[config.mk]
export PLATFORM = ihp-sg13g2
export DESIGN_NAME = ice40_iserdes_align
export DESIGN_NICKNAME = d
export VERILOG_FILES = /design/src/rtl/ice40_iserdes_align.sv
export SDC_FILE = /design/constraint.sdc
export NUM_CORES = 1
export LEC_CHECK = 0
export BUFFER_PORTS_ARGS = -buffer_cell sg13g2_buf_2
export CAP_MARGIN = 15
export CORE_AREA = 20 20 83 86
export CTS_BUF_LIST = sg13g2_buf_8
export CTS_CLUSTER_SIZE = 6
export DETAILED_ROUTE_END_ITERATION = 10
export DIE_AREA = 0 0 103 106
export GPL_ROUTABILITY_DRIVEN = 1
export GPL_TIMING_DRIVEN = 0
export PLACE_DENSITY_LB_ADDON = 0.12
export SYNTH_ARGS = -nofsm -noshare
export SYNTH_HDL_FRONTEND = slang
export SYNTH_SLANG_ARGS = --single-unit
[constraint.sdc]
create_clock -name clk -period 1.1 [get_ports clk]
set_clock_uncertainty 0.05 [all_clocks]
set_input_delay 0.11 -clock clk [delete_from_list [all_inputs] [get_ports clk]]
set_output_delay 0.11 -clock clk [all_outputs]
set_load 0.01 [all_outputs]
[src/rtl/ice40_iserdes_align.sv]
// 1:4 MSB-first deserializer with bitslip and a training-pattern word aligner; ICE40_ISERDES_INREG_EN adds a pad input register.
// Latency: first q_stb 4 clks after reset release (5 with the input register); no backpressure, consumers must take every q_stb.
module ice40_iserdes_align #(
  parameter logic [3:0]  TRAIN_PAT = 4'b0011,
  parameter int unsigned MATCH_CNT = 2
) (
  input  logic       clk,
  input  logic       rst_n,
  input  logic       d,
  input  logic       bitslip,
  input  logic       align_req,
  output logic [3:0] q,
  output logic       q_stb,
  output logic       aligned,
  output logic       align_err
);

  typedef enum logic [2:0] {
    IDLE   = 3'd0,
    SEARCH = 3'd1,
    CHECK  = 3'd2,
    LOCKED = 3'd3,
    FAIL   = 3'd4
  } state_t;

  state_t     state_q;
  logic [3:0] sr_q;
  logic [1:0] ph_q;
  logic [3:0] q_q;
  logic       q_stb_q;
  logic [1:0] slip_cnt_q;
  logic [3:0] match_cnt_q;
  logic       settle_q;
  logic       slip_req_q;
  logic       aligned_q;
  logic       align_err_q;

  logic       din;
  logic       run;
  logic       slip;
  logic       capture;
  logic [3:0] word_d;
  logic [4:0] match_nxt;

`ifdef ICE40_ISERDES_INREG_EN
  logic d_q;
  logic prime_q;

  // Phase counting starts one clk late so the first word still begins with b0.
  always_ff @(posedge clk or negedge rst_n) begin
    if (!rst_n) begin
      d_q     <= 1'b0;
      prime_q <= 1'b0;
    end else begin
      d_q     <= d;
      prime_q <= 1'b1;
    end
  end

  assign din = d_q;
  assign run = prime_q;
`else
  assign din = d;
  assign run = 1'b1;
`endif

  assign slip      = bitslip | slip_req_q;
  assign capture   = run & ~slip & (ph_q == 2'd3);
  assign word_d    = {sr_q[2:0], din};
  assign match_nxt = {1'b0, match_cnt_q} + 5'd1;

  always_ff @(posedge clk or negedge rst_n) begin
    if (!rst_n) begin
      sr_q    <= 4'd0;
      ph_q    <= 2'd0;
      q_q     <= 4'd0;
      q_stb_q <= 1'b0;
    end else begin
      sr_q    <= word_d;
      q_stb_q <= capture;
      if (run && !slip) begin
        ph_q <= ph_q + 2'd1;
      end
      if (capture) begin
        q_q <= word_d;
      end
    end
  end

  // A slip request is a registered single-cycle pulse; the next word after it is discarded.
  always_ff @(posedge clk or negedge rst_n) begin
    if (!rst_n) begin
      state_q     <= IDLE;
      slip_cnt_q  <= 2'd0;
      match_cnt_q <= 4'd0;
      settle_q    <= 1'b0;
      slip_req_q  <= 1'b0;
      aligned_q   <= 1'b0;
      align_err_q <= 1'b0;
    end else begin
      slip_req_q <= 1'b0;
      if (align_req) begin
        state_q     <= SEARCH;
        slip_cnt_q  <= 2'd0;
        match_cnt_q <= 4'd0;
        settle_q    <= 1'b0;
        aligned_q   <= 1'b0;
        align_err_q <= 1'b0;
      end else if (q_stb_q) begin
        case (state_q)
          SEARCH, CHECK: begin
            if (settle_q) begin
              settle_q <= 1'b0;
            end else if (q_q == TRAIN_PAT) begin
              match_cnt_q <= match_nxt[3:0];
              if (match_nxt >= 5'(MATCH_CNT)) begin
                state_q   <= LOCKED;
                aligned_q <= 1'b1;
              end else begin
                state_q <= CHECK;
              end
            end else if (slip_cnt_q != 2'd3) begin
              state_q     <= SEARCH;
              slip_req_q  <= 1'b1;
              slip_cnt_q  <= slip_cnt_q + 2'd1;
              settle_q    <= 1'b1;
              match_cnt_q <= 4'd0;
            end else begin
              state_q     <= FAIL;
              match_cnt_q <= 4'd0;
              align_err_q <= 1'b1;
            end
          end
          default: ;
        endcase
      end
    end
  end

  assign q         = q_q;
  assign q_stb     = q_stb_q;
  assign aligned   = aligned_q;
  assign align_err = align_err_q;

endmodule
==> results.cfg <==
[status]
status = complete, no violations

[hold_path]
holdCritPathClass = in2reg

[die]
fp.dieW_um = 103
core_sq_um = 3770
io_pins = 12
initial_utilization = 0.482
n_tap_cell = 0
rows = 16
dieArea_sq_um = 10900
die_h_um = 106

[synth]
avgSynthCellArea_sq_um = 19.8
ys_warn_count = 1
synthCells = 92
ys_seq_elements = 23
syn-cell-area_sq_um = 1820
yosysSeqAreaShare = 0.619
synth_fp_nets = 97
yosysUniqueCellTypes = 25

[placement]
gp_congestion = 0.480
io_buffers = 11
dp_hpwl_um = 1930

[drt]
route.vias.total = 695
drtPass1Iterations = 4
drc_errors = 0
routed_wl_um = 2550
wire_per_inst_um = 22.1
ant_nets = 0
wirelength_metal2_um = 1390
wl_metal3_um = 1140
dr_wl_metal4_um = 20
drtIter0Drc = 18
viasPerCell = 6.04

[sta]
hold_violations = 0
rsz0062_at_grt = no
period_share = 0.950
slew_violations = 0
tns_ps = 0
holdWs_ps = 14.6
finalSetupViolations = 0
period_needed_ps = 1050
drv_fanout = 0
max-slew-margin-rel = 0.908
tightest_slew_ps = 230
max_freq_ghz = 0.957

[clocking]
clk_pin_slew_ps = 30
cts_setup_buffers = 0
cts_root_buffer = buf_8
clock_latency_ps = 140
cts_buffers = 5
htreeDepth = 2
hold_buffers = 0
clock-sinks = 23
clock_path_buffers = 2
cts_tree = done

[power]
pwr_density_cell_nw_per_um2 = 1130
p_leak_nw = 117
peakVddDrop_v = 0.00751
power.total_w = 0.00237

[worst_setup_path]
crit_path_start_kind = flop
end_kind = flop
worstPathRequired_ps = 1060
crit_family = simple AND/OR/NAND/NOR gates
cp.arrival_ps = 1010
cp_num_buf_inv = 2
crit_chain = xor2_1, and3_1, buf_8, buf_4, nand4_1, a21oi_1
critPathSlowestCell = dfrbpq_2
cp_max_fo = 8
max_stage_delay_ps = 190
path_class = reg2reg

[global_routing]
busiest_layer = Metal2
use_metal2 = 0.0984
gr-total-overflow = 0
grt_pass1_vias = 710
grt.metal4_usage = 0
grt_max_degree = 9
metal3_usage = 0.0560
grt_use_total = 0.0370
grt_pass1_wl_um = 4240
grt_antenna_before_repair = 0

[layout]
final_common_cell = dfrbpq_1
drive_gt1_frac = 0.209
antenna_cells = 0
mostFrequentLayoutCells = 21 x dfrbpq_1, 12 x a21oi_1, 11 x buf_2
area_delta_synth_final_pct = 15.5
final_nets = 121

[flow_run]
max_cap_viol_count = 0
==> metrics by stage <==
stage | cells | setup WS [ps] | area, sq um | util
6_report | 115 | 55.0 | 2100 | 0.557
5_1_grt | 115 | 9.01 | 2100 | 0.557
4_1_cts | 115 | 3.77 | 2090 | 0.554
3_5_place_dp | 109 | -44.6 | 1960 | 0.520
3_3_place_gp | 103 | 149 | 1920 | 0.509
2_1_floorplan | 92 | 185 | 1820 | -
==> cells by family (layout without fill, tap and decap cells) <==
group	count (synthesis)	in the layout	synth area share
compound gates	17	17	0.0867
xor+xnor	3	3	0.0239
buf+inv	13	36	0.0558
flops	23	23	0.619
mux	5	5	0.0499
simple gates	31	31	0.165
==> repair_timing <==
item,CTS,global route
resized for setup,2,3
pin swaps,0,3
setup endpoints to repair,4,3
==> cells in the mapped netlist (all sizes together) <==
master | count | area share
or2 | 2 | 0.010
dfrbpq | 23 | 0.62
o21ai | 4 | 0.020
nand3b | 1 | 0.0070
nor3 | 4 | 0.020
nand2 | 7 | 0.028
inv | 9 | 0.027
and4 | 1 | 0.0080
nand4 | 2 | 0.012
xor2 | 2 | 0.016
nor2b | 1 | 0.0050
nor2 | 2 | 0.010
nor4 | 2 | 0.018
xnor2 | 1 | 0.0080
buf | 4 | 0.029
and2 | 2 | 0.010
mux2 | 5 | 0.050
a21oi | 12 | 0.060
and3 | 1 | 0.0070
nand3 | 6 | 0.030
a21o | 1 | 0.0070
==> flip-flops by register name, summed over array words and instances (netlist names), 2 cells and up <==
register     cells
q                4
ph_q             2
match_cnt_q      4
slip_cnt_q       2
sr_q             3
state_q          3
==> cell type report <==
cell class                      instances  area (sq um)
Multi-Input combinational cell         56           595
Sequential cell                        23          1130
Timing Repair Buffer                   17           151
Inverter                                9          49.0
Fill cell                             201          1670
Clock inverter                          1          5.44
Buffer                                  4          52.6
Clock buffer                            5           118
==> layer usage <==
metal | share of wire | vias up
Metal5 | 0 | -
Metal4 | 0.0079 | 0
Metal3 | 0.45 | 4
Metal2 | 0.55 | 312
Metal1 | - | 379
==> power breakdown <==
part,total [W],switching (W),internal [W]
Combinational,0.000416,0.000201,0.000215
Clock,0.000535,0.000197,0.000337
Sequential,0.00142,0.0000655,0.00135
==> worst register-to-register path, delay by kind of cell (launching register included) <==
kind,cells,stage delay [ps]
XOR/XNOR,1,140
buffers and inverters,2,180
flip-flops,1,190
AND/OR/NAND/NOR,2,280
AO/OA/AOI/OAI,1,90
==> final timing paths <==
path                            start             end  slack [ps]  cells past startpoint
setup reg to reg           state_q[1]  match_cnt_q[1]          50                      6
max in group asynchronous       rst_n         ph_q[0]         470                      3
hold reg to reg               sr_q[1]         sr_q[2]         160                      0
hold / removal                      d         sr_q[0]          10                      1
min in group asynchronous       rst_n         sr_q[0]         230                      2
setup / recovery           state_q[1]  match_cnt_q[1]          50                      6
(Power assumes the default switching activity.)
